===== src/rtl/context_switch_unit.sv =====
// Per-process PC context table plus the save/load/resume sequencer that turns a
// scheduler switch request into a stalled, single-pulse PC reload of the CPU.
module context_switch_unit #(
  parameter int NUM_PROCS = 8,
  parameter int PID_W     = 3,
  parameter int PC_W      = 32
) (
  input  logic                 clock,
  input  logic                 reset,
  input  logic                 switch_req,
  input  logic [PC_W-1:0]      cur_pc,
  input  logic [PID_W-1:0]     next_pid,
  input  logic                 create_valid,
  input  logic [PID_W-1:0]     create_pid,
  input  logic [PC_W-1:0]      create_pc,
  input  logic                 kill_valid,
  input  logic [PID_W-1:0]     kill_pid,
  output logic                 stall_cpu,
  output logic                 pc_load,
  output logic [PC_W-1:0]      pc_out,
  output logic [PID_W-1:0]     running_pid,
  output logic [NUM_PROCS-1:0] active_mask,
  output logic                 busy,
  output logic                 switch_err,
  output logic                 switch_overrun
);

  typedef enum logic [1:0] {IDLE, SAVE, LOAD, RESUME} state_t;

  state_t               state_reg, state_next;
  logic [PC_W-1:0]      sv_pc_reg;
  logic [PID_W-1:0]     tgt_reg;
  logic [PID_W-1:0]     running_pid_reg;
  logic [PC_W-1:0]      pc_out_reg;
  logic                 pc_load_reg;
  logic                 switch_err_reg;
  logic                 overrun_reg;
  logic [NUM_PROCS-1:0] active_reg;
  logic [PC_W-1:0]      pc_table [NUM_PROCS];

  logic busy_w, start_w, save_we, load_en, resume_en, tgt_live;
  logic [PID_W-1:0] create_slot, kill_slot, next_slot;

  // Out-of-range PIDs alias onto a real slot.
  function automatic logic [PID_W-1:0] slot_of(input logic [PID_W-1:0] pid);
    return PID_W'(pid % NUM_PROCS);
  endfunction

  assign create_slot = slot_of(create_pid);
  assign kill_slot   = slot_of(kill_pid);
  assign next_slot   = slot_of(next_pid);
  assign tgt_live    = active_reg[tgt_reg];

  // FSM state register
  always_ff @(posedge clock or posedge reset) begin
    if (reset) state_reg <= IDLE;
    else       state_reg <= state_next;
  end

  // FSM next-state logic
  always_comb begin
    state_next = state_reg;
    case (state_reg)
      IDLE:    if (start_w) state_next = SAVE;
      SAVE:    state_next = LOAD;
      LOAD:    state_next = RESUME;
      RESUME:  state_next = IDLE;
      default: state_next = IDLE;
    endcase
  end

  // FSM outputs; the pc_load cycle after RESUME still counts as busy.
  always_comb begin
    busy_w    = (state_reg != IDLE) || pc_load_reg;
    start_w   = switch_req && !busy_w;
    save_we   = (state_reg == SAVE) && active_reg[running_pid_reg];
    load_en   = (state_reg == LOAD);
    resume_en = (state_reg == RESUME);
  end

  always_ff @(posedge clock or posedge reset) begin
    if (reset) begin
      sv_pc_reg       <= '0;
      tgt_reg         <= '0;
      running_pid_reg <= '0;
      pc_out_reg      <= '0;
      pc_load_reg     <= 1'b0;
      switch_err_reg  <= 1'b0;
      overrun_reg     <= 1'b0;
    end else begin
      if (start_w) begin
        sv_pc_reg <= cur_pc;
        tgt_reg   <= next_slot;
      end
      if (load_en) begin
        if (tgt_live) begin
          pc_out_reg      <= pc_table[tgt_reg];
          running_pid_reg <= tgt_reg;
        end else begin
          pc_out_reg <= sv_pc_reg;
        end
      end
      switch_err_reg <= load_en && !tgt_live;
      pc_load_reg    <= resume_en;
      if (switch_req && busy_w) overrun_reg <= 1'b1;
    end
  end

  // Create beats kill on the same slot.
  always_ff @(posedge clock or posedge reset) begin
    if (reset) begin
      active_reg <= '0;
    end else begin
      for (int i = 0; i < NUM_PROCS; i++) begin
        if (create_valid && create_slot == PID_W'(i))
          active_reg[i] <= 1'b1;
        else if (kill_valid && kill_slot == PID_W'(i))
          active_reg[i] <= 1'b0;
      end
    end
  end

  // Table contents are don't-care while a slot is inactive, so no reset.
  generate
    for (genvar gi = 0; gi < NUM_PROCS; gi++) begin : gen_slot
      logic [PC_W-1:0] slot_pc_reg;
      always_ff @(posedge clock) begin
        if (create_valid && create_slot == PID_W'(gi))
          slot_pc_reg <= create_pc;
        else if (save_we && running_pid_reg == PID_W'(gi))
          slot_pc_reg <= sv_pc_reg;
      end
      assign pc_table[gi] = slot_pc_reg;
    end
  endgenerate

  assign stall_cpu      = busy_w;
  assign busy           = busy_w;
  assign pc_load        = pc_load_reg;
  assign pc_out         = pc_out_reg;
  assign running_pid    = running_pid_reg;
  assign active_mask    = active_reg;
  assign switch_err     = switch_err_reg;
  assign switch_overrun = overrun_reg;

endmodule


===== config.mk =====
export PLATFORM = asap7
export DESIGN_NAME = context_switch_unit
export DESIGN_NICKNAME = d
export VERILOG_FILES = /design/src/rtl/context_switch_unit.sv
export SDC_FILE = /design/constraint.sdc
export NUM_CORES = 1
export LEC_CHECK = 0
export BUFFER_PORTS_ARGS = -buffer_cell BUFx2_ASAP7_75t_R
export CAP_MARGIN = 20
export CELL_PAD_IN_SITES_DETAIL_PLACEMENT = 0
export CELL_PAD_IN_SITES_GLOBAL_PLACEMENT = 1
export CORE_MARGIN = 2
export CORE_UTILIZATION = 41
export CORNER = BC
export CTS_CLUSTER_DIAMETER = 50
export DETAILED_ROUTE_END_ITERATION = 10
export GPL_TIMING_DRIVEN = 0
export PLACE_DENSITY = 0.78
export SLEW_MARGIN = 30
export SYNTH_ARGS = -nofsm -noshare
export SYNTH_HDL_FRONTEND = slang
export SYNTH_SLANG_ARGS = --single-unit

===== constraint.sdc =====
# times in ps, capacitances in fF
create_clock -name clock -period 280 [get_ports clock]
set_input_delay 28 -clock clock [delete_from_list [all_inputs] [get_ports clock]]
set_output_delay 28 -clock clock [all_outputs]
set_load 2 [all_outputs]

---- Word level (Yosys, flattened, before mapping) ----
Index checks and enable logic that the tools add are counted.
W data, S select, Z words.
storage, ports and cells
  register bits after elaboration ......... 339
  input bits .............................. 78
operators by class
  magnitude comparators ................... 3
  eq/ne operators ......................... 25
  mux-type cells .......................... 42
  bitwise operators ....................... 1
  reductions and logical operators ........ 53
operator list
  operator              number
  $mux W32              19
  $bmux W32 S3          1
  $eq A3 B3 Y1 const B  12
  $reduce_bool A2 Y1    17
  $logic_and A1 B1 Y1   28
  $eq A3 B2 Y1 const B  6
  $mux W1               18
  $eq A3 B1 Y1 const B  3
  $logic_not A3 Y1      3
  $lt A3 B4 Y1 const B  2
  $pmux W2 S4           1
  $bmux W1 S3           2
  $eq A2 B2 Y1 const B  2
  $ge A4 B4 Y1 const B  1
  $not A3 Y4            1
  $eq A2 B1 Y1 const B  1
  $logic_not A1 Y1      2
  $logic_not A2 Y1      1
  $mux W2               1
  $ne A2 B2 Y1 const B  1
  $reduce_and A2 Y1     1
  $logic_or A1 B1 Y1    1

---- Longest topological paths before layout ----
  word-level depth ........................ 6
  mapped depth ............................ 8
  gate-level depth less buffers ........... 5

---- Worst setup path before layout ----
No wires, ideal clock.
  path kind ............................... register to register
  from .................................... register running_pid_reg[2], in the netlist running_pid[2]
  to ...................................... register gen_slot[2].slot_pc_reg[15]
  arrival ................................. 199.9 ps
  data required time ...................... 269.9 ps
  path slack .............................. 70.0 ps
  cell stages (with the launch flop) ...... 7
  path buffers ............................ 1
  period minus slack after synthesis ...... 210.0 ps
  cell sequence ........................... DFFASRHQNx1 INVx3 OR3x2 OR3x2 BUFx6f OR3x1 OA211x2
on the way
  cells in the longest elaborated chain, start to end .. 5
ends and longest elaborated chain
  what                              RTL line  text
  from (decl)                       33        logic [PID_W-1:0] running_pid_reg;
  from (signal assigned)            98        running_pid_reg <= tgt_reg;
  $bmux W1 S3                       76        save_we = (state_reg == SAVE) && active_reg[running_pid_reg];
  $mux W1 (not written as such)     76
  $logic_and A1 B1 Y1               76
  $logic_and A1 B1 Y1 (*)           130       else if (save_we && running_pid_reg == PID_W'(gi))
  $reduce_bool A2 Y1 (no line) (*)  --
  to (signal assigned)              129       slot_pc_reg <= create_pc;
  to (signal assigned)              131       slot_pc_reg <= sv_pc_reg;
  to (decl)                         126       logic [PC_W-1:0] slot_pc_reg;
Mark *: on every way between the ends. The rest lies on a longest branch, timed or not. The select of a mux whose other input is x is not followed.
A chain may end at the register's enable or synchronous reset.

---- Final worst setup path ----
  from .................................... register tgt_reg[1]
  to ...................................... register pc_out_reg[15], in the netlist pc_out[15]
on the way
  cells in the longest elaborated chain, start to end .. 5
ends and longest elaborated chain
  what                                          RTL line  text
  from (decl)                                   32        logic [PID_W-1:0] tgt_reg;
  from (signal assigned)                        93        tgt_reg <= next_slot;
  $not A3 Y4 (not written as such)              97        pc_out_reg <= pc_table[tgt_reg];
  $bmux W32 S3                                  97
  $mux W32 (not written as such) (2 in series)  97
  $mux W32 (*)                                  96        if (tgt_live) begin
  to (signal assigned)                          97
  to (signal assigned)                          100       pc_out_reg <= sv_pc_reg;
  to (decl)                                     34        logic [PC_W-1:0] pc_out_reg;
Marks and branches as above.

==> impl.org <==
** Synthesis
- Synthesis produced 1989 cells.
- Of all cell types, the one taking the most synthesized area is DFFHQNx1.
- Sequential-to-total area share from yosys stat :: 40.0%
- Counting distinct cell types in the post-synthesis netlist gives 39.
- In the post-synthesis netlist, the biggest area contributors are DFFHQNx1, DFFASRHQNx1, OA211x2, NAND2x1, OA21x2.
- Ys Warns :: 1
- In the synthesized netlist the dominant register cell turns out to be DFFHQNx1.
- The commonest cells after synthesis are DFFHQNx1, NAND2x1, INVx1.
- Register bit count reported by yosys :: 339
- Of the post-synthesis cell area, the dominant cell type holds approximately 28%.
- The mapped netlist covers roughly 270 um2.
- Average footprint of a synthesized cell :: 0.133 um2
- DFFHQNx1 is the most common cell in the netlist.
- Fraction of synthesis flops using an asynchronous set or reset pin :: roughly a quarter

** CTS
- Total number of H-tree levels :: 1
- Clock latency reported for the late side of the worst-skew pair :: about 73 ps
- Clk sink count :: 339
- Count of instances resized after the clock tree is built :: 0
- CTS buffer count :: 20
- TritonCTS built the clock tree.
- Clock slew at reported path FFs :: 13 ps
- CTS max path bufs :: 3
- Root cell of the clock tree :: BUFx8

** Pwr
- Power after layout :: 10.9 mW
- Clock network fraction of design power :: 13.2%
- For this design the static power due to leakage is 176 nW.
- Of the total power, the share spent switching nets is ~36%.
- Sequential cells burn 37.0% of the power.
- Internal power comes to around 7 mW.
- Power spent charging and discharging nets :: a little under 4 mW
- Of the total power, combinational logic draws 49.9%.
- Total power per unit cell area :: 35500 nW/um2
- The worst-case IR drop observed on VDD is 0.00805 V.

** Worst setup path
- Maximum single-stage delay on the critical path :: 48 ps
- The critical path contains buffers and inverters numbering 2 combined.
- Crit. path cell count :: 6
- Worst reg-to-reg setup slack :: between 10 and 15 ps
- The worst register-to-register path has a depth of 6.
- The cell family contributing the most delay on the critical path is buffers and inverters.
- Along the worst path, the maximum fanout reaches 10.
- At the worst endpoint, the required time is approximately 330 ps.
- The critical path goes through INVx1, NAND2x1, OA22x2, AND4x1, BUFx2, AO222x2.
- Setup crit start kind :: flip-flop
- Signal arrival time at the worst endpoint :: 321 ps
- The critical path is of the flip-flop to flip-flop type.
- Reg-to-reg critical path startpoint :: tgt_reg[1]
- The largest individual stage delay along the critical path comes from the cell DFFASRHQNx1.
- In this run the worst setup path begins at tgt_reg[1].
- Critical R2R Capture :: pc_out[15]
- Category of the worst setup path capture point :: flip-flop

** Flow run
- Max-cap violations in this run came to 0.

** Cells and area
- The finished layout holds 2669 standard cells, fillers aside.
- Final Cell Area :: slightly above 300 um2
- Share of layout cells above drive strength 1 :: 42.9%
- 0 antenna diodes ended up in the layout.
- Fill cells in the final layout number 3359.
- Post-synthesis to final-layout area growth :: 16.2%
- Max reg flops :: between 200 and 300
- Number of nets in the layout :: 2500

** Placement
- In this run the cell area measured after placement is 284 um2.
- Counting tap cells, the placed design contains a total of 2413 instances.
- The congestion estimate from routability-driven global placement came to between 0.6 and 0.7.
- Port Buffer Count :: 107
- After legalization and detailed placement, the total HPWL measured 5.89 mm.

** Die
- The die covers 867 um2.
- The floorplan step defined a core boundary enclosing 637 um2.
- Ports placed on the boundary :: 126
- Measured along the y axis, the die boundary spans 29.4 um.
- FP Rows :: 93
- Starting Density :: between 40% and 50%
- Floorplan die width :: 29.4 um

** Global route
- Overall Global Routing Usage :: 11.1%
- Entering global routing, the biggest net connects 38 pins.
- First-pass GRT wire length :: 11.9 mm
- Number of global-route vias before repair :: 19200
- Congestion Overflow GR :: 0

** Drt
- Via count :: 21900
- First-pass iteration count of the detailed router :: 4
- The detail route stage leaves a number of antenna-violating nets equal to 0.
- Detailed-route wire length per cell :: between 3 and 4 um
- The final layout contains routed wiring with a total length of 8.34 mm.
- For this block, the initial DRC count from the detailed router was 469.
- Dividing the detail-routed via count by the number of cells gives 8.20.
- Residual DRC :: 0

** Hold path
- The path with the worst hold slack has its endpoint at gen_slot[4].slot_pc_reg[20].
- Hold depth :: 5
- In this run the worst hold path is classified as input port to flip-flop.
- Launch point of the worst hold path :: create_pc[20]

** Timing
- Across the routed clock network, the largest skew measured is 9.72 ps.
- Setup violations remaining at the end of the flow were counted as 0.
- Upper clock frequency limit :: 3700 MHz
- The number of endpoints with negative hold slack in the final report came to 0.
- Max-slew violation count :: 0
- Final period util :: 96.4%
- Worst slew pin tran :: 103 ps
- Minimum hold slack :: 2.89 ps
- The routed design could run at a clock period as short as 270 ps.
- TNS Setup :: 0 ps
- Setup repair after global routing left no endpoint under its margin.
- Measured against its own limit, the worst slew margin works out to between 60% and 70%.

** Status
- Outcome :: finished, final reports clean
[cells in the final DEF, fill, tap and decap left out, drive strengths merged]
master,synthesis,routed
OA22,2,2
AND4,12,12
OA21,183,183
AO22,79,79
BUF,224,585
AO221,1,1
OAI21,37,37
OR4,5,5
OR2,35,35
AO31,1,1
NAND2,219,219
NAND3,1,1
NOR2,34,34
OA211,177,177
DFFHQN,256,256
AND5,1,1
INV,207,211
OR3,104,104
AND2,10,10
AO211,3,3
TIEHI,1,83
AO21,108,108
AOI221,32,32
NOR3,2,2
OR5,3,3
AO222,31,31
AND3,7,7
AOI22,64,64
AOI21,67,67
DFFASRHQN,83,83
[cells by family (layout without fill, tap and decap cells)]
logic type | Yosys count | count (layout) | synth area share, %
buffers and inverters | 431 | 796 | 10.1
and+or+nand+nor | 433 | 433 | 14.5
DFF | 339 | 339 | 40.0
AOI/OAI and AO/OA | 785 | 785 | 35.4
other | 1 | 83 | 0.0165
[power groups by stage]
stage	clock [mW]	sequential, mW	combinational, mW
after floorplan	0	4.05	4.39
after global placement	0	4.10	5.17
after detailed placement	0	4.11	5.22
after CTS	1.44	4.05	5.42
after global routing	1.49	4.09	5.67
final	1.44	4.05	5.46
[layer usage]
metal | vias to the layer above | track usage (%) | wire (um)
M1 | 7759 | - | -
M2 | 12300 | 26.6 | 3100
M3 | 1696 | 22.4 | 3930
M4 | 153 | 3.33 | 1090
M5 | 4 | 1.84 | 211
M6 | 0 | 0 | 1
M7 | - | 0 | 0
[layout make-up]
class                           instances  area, um2  area share (%)
Clock buffer                           32       7.71            2.50
Sequential cell                       339        106            34.4
Multi-Input combinational cell       1218        133            43.0
Tap cell                              233       6.79            2.20
Inverter                              207       9.24            3.00
Tie cell                               83       3.63            1.18
Clock inverter                          4      0.321           0.104
Timing Repair Buffer                  329       24.5            7.94
Buffer                                224       17.5            5.69
[worst min-delay path: stages]
cell and delay [ps]:
BUFx2 10, BUFx2 14, NAND2x1 8, OA211x2 17
AOI21x1 5
[metrics by stage]
step	util [%]	setup slack, ps
3_5_place_dp	44.6	22.6
2_1_floorplan	-	70.0
4_1_cts	48.4	15.4
3_3_place_gp	44.5	13.4
6_report	48.4	10.1
5_1_grt	48.4	9.09
[worst max path at each step]
stage / end / slack [ps]
6_report: pc_out[15] / 10
5_1_grt: pc_out[15] / 9
4_1_cts: pc_out[9] / 15
3_5_place_dp: pc_out[11] / 23
3_3_place_gp: active_mask[5] / 13
2_1_floorplan: gen_slot[2].slot_pc_reg[15] / 70
[repair_timing]
item	4_1_cts	5_1_grt
hold buffers	219	1
setup buffers	0	0
hold endpoints to repair	382	1
Note: power is estimated with default switching activity, not from simulation.
